`config.mk`:
```
export PLATFORM = asap7
export DESIGN_NAME = fft_spec_peak
export DESIGN_NICKNAME = d
export VERILOG_FILES = /design/src/rtl/fft_spec_peak.sv
export SDC_FILE = /design/constraint.sdc
export NUM_CORES = 1
export LEC_CHECK = 0
export BUFFER_PORTS_ARGS = -buffer_cell BUFx2_ASAP7_75t_R
export CORE_MARGIN = 1
export CORE_UTILIZATION = 50
export CORNER = WC
export DETAILED_ROUTE_END_ITERATION = 8
export PLACE_DENSITY = 0.71
export SKIP_LAST_GASP = 1
export SLEW_MARGIN = 20
export SYNTH_ARGS = -nofsm -noshare
export SYNTH_HDL_FRONTEND = slang
export SYNTH_SLANG_ARGS = --single-unit
```
`constraint.sdc`:
```
# times in ps, capacitances in fF
create_clock -name clk -period 1550 [get_ports clk]
set_input_delay 310 -clock clk [delete_from_list [all_inputs] [get_ports clk]]
set_output_delay 310 -clock clk [all_outputs]
set_load 2 [all_outputs]
```
`src/rtl/fft_spec_peak.sv`:
```
// FFT output post-processor: per-bin approximate magnitude for the lower half-spectrum,
// streamed to a result RAM, plus a descending-sorted table of the largest bins.
module fft_spec_peak #(
    parameter int DATA_WIDTH = 32,
    parameter int MAG_WIDTH  = 16,
    parameter int ADDR_WIDTH = 8,
    parameter int NUM_PEAKS  = 4,
    parameter int MAG_MODE   = 0,
    parameter int MAG_SHIFT  = 0,
    parameter int SKIP_DC    = 1
) (
    input  logic                            clk,
    input  logic                            rst_n,
    input  logic                            start,
    input  logic                            bin_valid,
    input  logic [ADDR_WIDTH-1:0]           bin_idx,
    input  logic signed [DATA_WIDTH-1:0]    bin_re,
    input  logic signed [DATA_WIDTH-1:0]    bin_im,
    output logic                            mag_wen,
    output logic [ADDR_WIDTH-2:0]           mag_waddr,
    output logic [MAG_WIDTH-1:0]            mag_wdata,
    output logic                            busy,
    output logic                            done,
    output logic [NUM_PEAKS*ADDR_WIDTH-1:0] peak_idx,
    output logic [NUM_PEAKS*MAG_WIDTH-1:0]  peak_mag,
    output logic [NUM_PEAKS-1:0]            peak_vld
);

    localparam int XW = (DATA_WIDTH + 1 > MAG_WIDTH) ? DATA_WIDTH + 1 : MAG_WIDTH;

    typedef enum logic [1:0] {
        ST_IDLE    = 2'd0,
        ST_COLLECT = 2'd1,
        ST_FLUSH   = 2'd2,
        ST_DONE    = 2'd3
    } state_t;

    // |v| with the most negative value clamped to the most positive one
    function automatic logic [DATA_WIDTH-2:0] abs_sat(input logic [DATA_WIDTH-1:0] v);
        logic [DATA_WIDTH-2:0] neg;
        neg = ~v[DATA_WIDTH-2:0] + {{(DATA_WIDTH-2){1'b0}}, 1'b1};
        if (v == {1'b1, {(DATA_WIDTH-1){1'b0}}}) begin
            abs_sat = {(DATA_WIDTH-1){1'b1}};
        end else if (v[DATA_WIDTH-1]) begin
            abs_sat = neg;
        end else begin
            abs_sat = v[DATA_WIDTH-2:0];
        end
    endfunction

    state_t                  state_r, state_s;
    logic [ADDR_WIDTH-1:0]   cnt_r;
    logic                    flush_r;
    logic                    busy_r, done_r;
    logic                    accept_s, last_s;

    logic                    s1_vld_r;
    logic [DATA_WIDTH-2:0]   s1_re_r, s1_im_r;
    logic [ADDR_WIDTH-2:0]   s1_idx_r;
    logic [DATA_WIDTH-2:0]   big_s, small_s;
    logic [DATA_WIDTH:0]     raw_s;
    logic [XW-1:0]           shf_s;
    logic [MAG_WIDTH-1:0]    sat_s;

    logic                    mag_wen_r;
    logic [ADDR_WIDTH-2:0]   mag_waddr_r;
    logic [MAG_WIDTH-1:0]    mag_wdata_r;

    logic [ADDR_WIDTH-1:0]   pk_idx_r [NUM_PEAKS];
    logic [MAG_WIDTH-1:0]    pk_mag_r [NUM_PEAKS];
    logic [NUM_PEAKS-1:0]    pk_vld_r;
    logic [ADDR_WIDTH-1:0]   pk_idx_s [NUM_PEAKS];
    logic [MAG_WIDTH-1:0]    pk_mag_s [NUM_PEAKS];
    logic [NUM_PEAKS-1:0]    pk_vld_s;
    logic                    ins_found_s, ins_en_s;
    int                      ins_pos_s;
    logic [ADDR_WIDTH-1:0]   new_idx_s;

    // A start pulse always wins over a coincident beat
    assign accept_s = bin_valid && (state_r == ST_COLLECT) && !start;
    assign last_s   = accept_s && (cnt_r == {ADDR_WIDTH{1'b1}});

    // Next-state logic
    always_comb begin
        state_s = state_r;
        if (start) begin
            state_s = ST_COLLECT;
        end else begin
            case (state_r)
                ST_IDLE:    state_s = ST_IDLE;
                ST_COLLECT: state_s = last_s ? ST_FLUSH : ST_COLLECT;
                ST_FLUSH:   state_s = flush_r ? ST_DONE : ST_FLUSH;
                ST_DONE:    state_s = ST_IDLE;
                default:    state_s = ST_IDLE;
            endcase
        end
    end

    // FSM state, beat counter, two-cycle flush timer and status outputs
    always_ff @(posedge clk or negedge rst_n) begin
        if (!rst_n) begin
            state_r <= ST_IDLE;
            cnt_r   <= {ADDR_WIDTH{1'b0}};
            flush_r <= 1'b0;
            busy_r  <= 1'b0;
            done_r  <= 1'b0;
        end else begin
            state_r <= state_s;
            if (start) begin
                cnt_r <= {ADDR_WIDTH{1'b0}};
            end else if (accept_s) begin
                cnt_r <= cnt_r + {{(ADDR_WIDTH-1){1'b0}}, 1'b1};
            end else begin
                cnt_r <= cnt_r;
            end
            if ((state_r == ST_FLUSH) && !start) begin
                flush_r <= !flush_r;
            end else begin
                flush_r <= 1'b0;
            end
            busy_r <= (state_s == ST_COLLECT) || (state_s == ST_FLUSH);
            done_r <= (state_s == ST_DONE);
        end
    end

    // Stage 1: absolute values of lower-half bins
    always_ff @(posedge clk or negedge rst_n) begin
        if (!rst_n) begin
            s1_vld_r <= 1'b0;
            s1_re_r  <= {(DATA_WIDTH-1){1'b0}};
            s1_im_r  <= {(DATA_WIDTH-1){1'b0}};
            s1_idx_r <= {(ADDR_WIDTH-1){1'b0}};
        end else begin
            s1_vld_r <= accept_s && !bin_idx[ADDR_WIDTH-1];
            s1_re_r  <= abs_sat(bin_re);
            s1_im_r  <= abs_sat(bin_im);
            s1_idx_r <= bin_idx[ADDR_WIDTH-2:0];
        end
    end

    // Magnitude estimate, scaling and saturation
    always_comb begin
        if (s1_re_r >= s1_im_r) begin
            big_s   = s1_re_r;
            small_s = s1_im_r;
        end else begin
            big_s   = s1_im_r;
            small_s = s1_re_r;
        end
        if (MAG_MODE == 1) begin
            raw_s = {2'b00, s1_re_r} + {2'b00, s1_im_r};
        end else begin
            raw_s = {2'b00, big_s} + {2'b00, small_s >> 2};
        end
        shf_s = XW'(raw_s >> MAG_SHIFT);
        if (shf_s > XW'({MAG_WIDTH{1'b1}})) begin
            sat_s = {MAG_WIDTH{1'b1}};
        end else begin
            sat_s = shf_s[MAG_WIDTH-1:0];
        end
    end

    // Stage 2: result-RAM write port
    always_ff @(posedge clk or negedge rst_n) begin
        if (!rst_n) begin
            mag_wen_r   <= 1'b0;
            mag_waddr_r <= {(ADDR_WIDTH-1){1'b0}};
            mag_wdata_r <= {MAG_WIDTH{1'b0}};
        end else begin
            mag_wen_r   <= s1_vld_r && !start;
            mag_waddr_r <= s1_idx_r;
            mag_wdata_r <= sat_s;
        end
    end

    // Sorted insert: strict compare keeps earlier bins above equal later ones
    always_comb begin
        ins_found_s = 1'b0;
        ins_pos_s   = 0;
        for (int k = 0; k < NUM_PEAKS; k++) begin
            if (!ins_found_s && (!pk_vld_r[k] || (mag_wdata_r > pk_mag_r[k]))) begin
                ins_found_s = 1'b1;
                ins_pos_s   = k;
            end else begin
                ins_found_s = ins_found_s;
            end
        end
        ins_en_s  = mag_wen_r && ins_found_s &&
                    !((SKIP_DC != 0) && (mag_waddr_r == {(ADDR_WIDTH-1){1'b0}}));
        new_idx_s = {1'b0, mag_waddr_r};
        pk_idx_s[0] = (ins_en_s && (ins_pos_s == 0)) ? new_idx_s   : pk_idx_r[0];
        pk_mag_s[0] = (ins_en_s && (ins_pos_s == 0)) ? mag_wdata_r : pk_mag_r[0];
        pk_vld_s[0] = (ins_en_s && (ins_pos_s == 0)) ? 1'b1        : pk_vld_r[0];
        for (int k = 1; k < NUM_PEAKS; k++) begin
            if (ins_en_s && (ins_pos_s == k)) begin
                pk_idx_s[k] = new_idx_s;
                pk_mag_s[k] = mag_wdata_r;
                pk_vld_s[k] = 1'b1;
            end else if (ins_en_s && (ins_pos_s < k)) begin
                pk_idx_s[k] = pk_idx_r[k-1];
                pk_mag_s[k] = pk_mag_r[k-1];
                pk_vld_s[k] = pk_vld_r[k-1];
            end else begin
                pk_idx_s[k] = pk_idx_r[k];
                pk_mag_s[k] = pk_mag_r[k];
                pk_vld_s[k] = pk_vld_r[k];
            end
        end
    end

    // Peak table registers, cleared by every start
    always_ff @(posedge clk or negedge rst_n) begin
        if (!rst_n) begin
            for (int k = 0; k < NUM_PEAKS; k++) begin
                pk_idx_r[k] <= {ADDR_WIDTH{1'b0}};
                pk_mag_r[k] <= {MAG_WIDTH{1'b0}};
            end
            pk_vld_r <= {NUM_PEAKS{1'b0}};
        end else if (start) begin
            for (int k = 0; k < NUM_PEAKS; k++) begin
                pk_idx_r[k] <= {ADDR_WIDTH{1'b0}};
                pk_mag_r[k] <= {MAG_WIDTH{1'b0}};
            end
            pk_vld_r <= {NUM_PEAKS{1'b0}};
        end else begin
            for (int k = 0; k < NUM_PEAKS; k++) begin
                pk_idx_r[k] <= pk_idx_s[k];
                pk_mag_r[k] <= pk_mag_s[k];
            end
            pk_vld_r <= pk_vld_s;
        end
    end

    for (genvar g = 0; g < NUM_PEAKS; g++) begin : g_pack
        assign peak_idx[g*ADDR_WIDTH +: ADDR_WIDTH] = pk_idx_r[g];
        assign peak_mag[g*MAG_WIDTH +: MAG_WIDTH]   = pk_mag_r[g];
    end

    assign peak_vld  = pk_vld_r;
    assign mag_wen   = mag_wen_r;
    assign mag_waddr = mag_waddr_r;
    assign mag_wdata = mag_wdata_r;
    assign busy      = busy_r;
    assign done      = done_r;

endmodule

```
==> flow_summary.yaml <==
routing:
  drt-vias-per-instance: 7.75
  routed_wl_um: 5310
  wl_m2_um: 1980
  drtIter0Drc: 493
  vias: 17800
  firstDrtPassIters: 4
  ant_nets: 0
  dr_wl_m3_um: 2740
  wl_m4_um: 442
  wl_per_cell_um: 2.31
  top_layer: "M5"
  drc: 0
sta:
  fmax_ghz: 0.760
  maxSlewHeadroom: 0.236
  rsz0062_at_grt: "false"
  timing.final.ws_setup_ps: 234
  finalMaxSlewViolations: 0
  hold_viol_final: 0
  period_share: 0.849
  fin_tns_setup_ps: 0
  finalCriticalPeriod_ps: 1316
  setup_viol_count_final: 0
  fin_skew_ps: 12.2
  max_slew.worst_pin.slew_ps: 244
cts:
  cts_made_buffers: 14
  clkTransAtPathRegs_ps: 21
  htreeDepth: 1
  cts_sinks: 203
  clock_path_buffers: 3
  cts_setup_buffers: 0
  cts_resized: 0
  insertion_delay_ps: 118
  cts_tree: "built"
  ctsHoldBuffers: 0
  cts_root_buf: "BUFx8"
die:
  fp.dieW_um: 24.0
  fp.dieH_um: 24.0
  die_area_sq_um: 577
  fp-row-count: 81
  core_area_sq_um: 481
  boundaryPins: 202
  start_util: 0.505
final_layout:
  area_growth_syn_to_layout_pct: 10.5
  antennaDiodeCount: 0
  fin_nets: 2201
  final_common_cell: "BUFx2"
  multi_input_area_sq_um: 146
  layout_common_cells: "BUFx2 (212), DFFASRHQNx1 (203), TIEHIx1 (203), INVx1 (194), AO21x1 (128)"
  seqCellArea_sq_um: 77.0
  filler_cell_count: 2510
  drive_gt1_frac: 0.369
worst_setup_path:
  setup.worst_path.end_class: "flop"
  crit_fanout: 23
  start_kind: "flop"
  ff2ff_path_depth: 19
  r2r_start: "s1_im_r[27]$_DFF_PN0_"
  r2r_slack_ps: 234
  r2r-end: "mag_wdata[4]$_DFF_PN0_"
  crit_arrival_ps: 1417
  cp.required_ps: 1651
  criticalPathCategory: "flop to flop"
logic_synthesis:
  syn_area_per_cell_sq_um: 0.132
  synthCells: 1832
  synth-main-ff-cell: "DFFASRHQNx1"
  syn-cell-area_sq_um: 243
  ys_types: 44
  synthArstFlopShare: 1.00
  synth_seq_cells: 203
  ys_seq_area_frac: 0.317
  synth_warnings: 1
place:
  hpwlAfterDp_um: 4170
  gp_congestion: 0.604
  port_buffers: 197
  pre_cts_slack_ps: 139
outcome:
  status: "finished, final reports clean"
power:
  powerDensity_nw_per_um2: 1270
  total_power_uw: 341
  ir_drop_v: 0.00158
  p_leak_uw: 2.93
grt:
  grt_overflow: 0
  grt_max_degree: 71
  grt_pass1_wl_um: 8340
  gr-usage-all-layers: 0.107
  grt_pass1_vias: 16100
hold_path:
  whs_path_depth: 1
  min-delay-path-class: "flop to flop"
  min_to: "mag_waddr[4]$_DFF_PN0_"
  hp-start: "s1_idx_r[4]$_DFF_PN0_"
run:
  cap_violations: 0
logic make-up (layout without fill, tap and decap cells):
logic type      count (synthesis)  count (layout)  synth area share
fa+ha+maj                      70              70            0.0382
buf+inv                       349             444            0.0822
xor+xnor                      161             161             0.107
simple gates                  474             474             0.176
flops                         203             203             0.317
compound gates                573             573             0.280
other cells                     2             207          0.000361
state kept, by name, summed over array words and instances, names as in the netlist:
signal and count:
peak_mag 64, mag_waddr 7, cnt_r 8, s1_vld_r 1
s1_idx_r 7, flush_r 1, mag_wdata 16, busy 1
state_r 2, peak_vld 4, s1_im_r 31, mag_wen 1
done 1, peak_idx 28, s1_re_r 31
synth_stat cells (all sizes together), types with 9 or more instances:
master	count	area (sq um)
INV	194	8.49
NAND2	83	7.26
AND3	83	7.26
NOR2	21	1.84
MAJ	69	9.05
AO21	130	11.4
AO22	30	3.94
OA22	27	3.94
OA21	106	10.8
XOR2	79	12.7
OAI22	95	13.9
OR3	102	8.92
OAI21	60	7.00
AOI22	9	1.31
AOI21	56	6.53
DFFASRHQN	203	77.0
BUF	155	11.4
OA211	25	2.92
XNOR2	82	13.2
AO221	10	1.46
AND2	86	7.52
OR2	45	3.94
AND4	15	1.53
OR4	26	2.65
critical path: stages, from the launching register on:
cell         delay [ps]
DFFASRHQNx1         150
XOR2x2               62
OR4x1                60
OR4x1                98
OR3x1                65
AO31x2               76
AND2x2               66
OA21x2               45
FAx1                 49
INVx1                23
OA31x2               43
AO22x1               51
AO21x1               49
AO22x1               56
AO221x1              61
XOR2x2               44
OR4x1                58
OR3x1                44
OR5x1               122
OR3x1                68
area by class of cell:
class / count / area share
clock buffer: 22 / 0.0202
clock inverter: 2 / 0.00174
inverter: 194 / 0.0317
multi-input combinational: 1278 / 0.543
sequential: 203 / 0.287
tap: 162 / 0.0176
tie: 207 / 0.0338
timing repair buffer: 226 / 0.0646
stage by stage:
step,util,hold slack [ps],cell area (sq um),cells
detailed placement,0.544,67.9,261,2264
CTS,0.556,62.4,267,2288
floorplan,-,67.2,252,2037
global placement,0.543,67.3,261,2262
finish,0.558,61.9,268,2294
global route,0.558,65.4,268,2294
layer usage:
layer | track usage | vias up
M6 | 0 | 0
M2 | 0.251 | 9979
M4 | 0.0198 | 110
M5 | 0.0215 | 0
M7 | 0 | -
M1 | - | 6712
M3 | 0.229 | 968
worst max path at each step:
stage                                     start                endpoint  slack, ps  cells after the start
after global placement                bin_im[1]    s1_im_r[5]$_DFF_PN0_        156                     16
after detailed placement              bin_im[1]    s1_im_r[2]$_DFF_PN0_        139                     16
after floorplan                       bin_im[3]   s1_im_r[12]$_DFF_PN0_        235                     16
after global routing      s1_im_r[27]$_DFF_PN0_  mag_wdata[4]$_DFF_PN0_        199                     19
final                     s1_im_r[27]$_DFF_PN0_  mag_wdata[4]$_DFF_PN0_        234                     19
after CTS                 s1_im_r[27]$_DFF_PN0_  mag_wdata[4]$_DFF_PN0_        238                     19
where the power goes:
| part | leakage (uW) | internal [uW] | switching (uW) |
|---|---|---|---|
| Combinational | 2.37 | 73.5 | 63.9 |
| Sequential | 0.447 | 88.0 | 11.7 |
| Clock | 0.119 | 57.3 | 43.3 |
(Power assumes the default switching activity.)
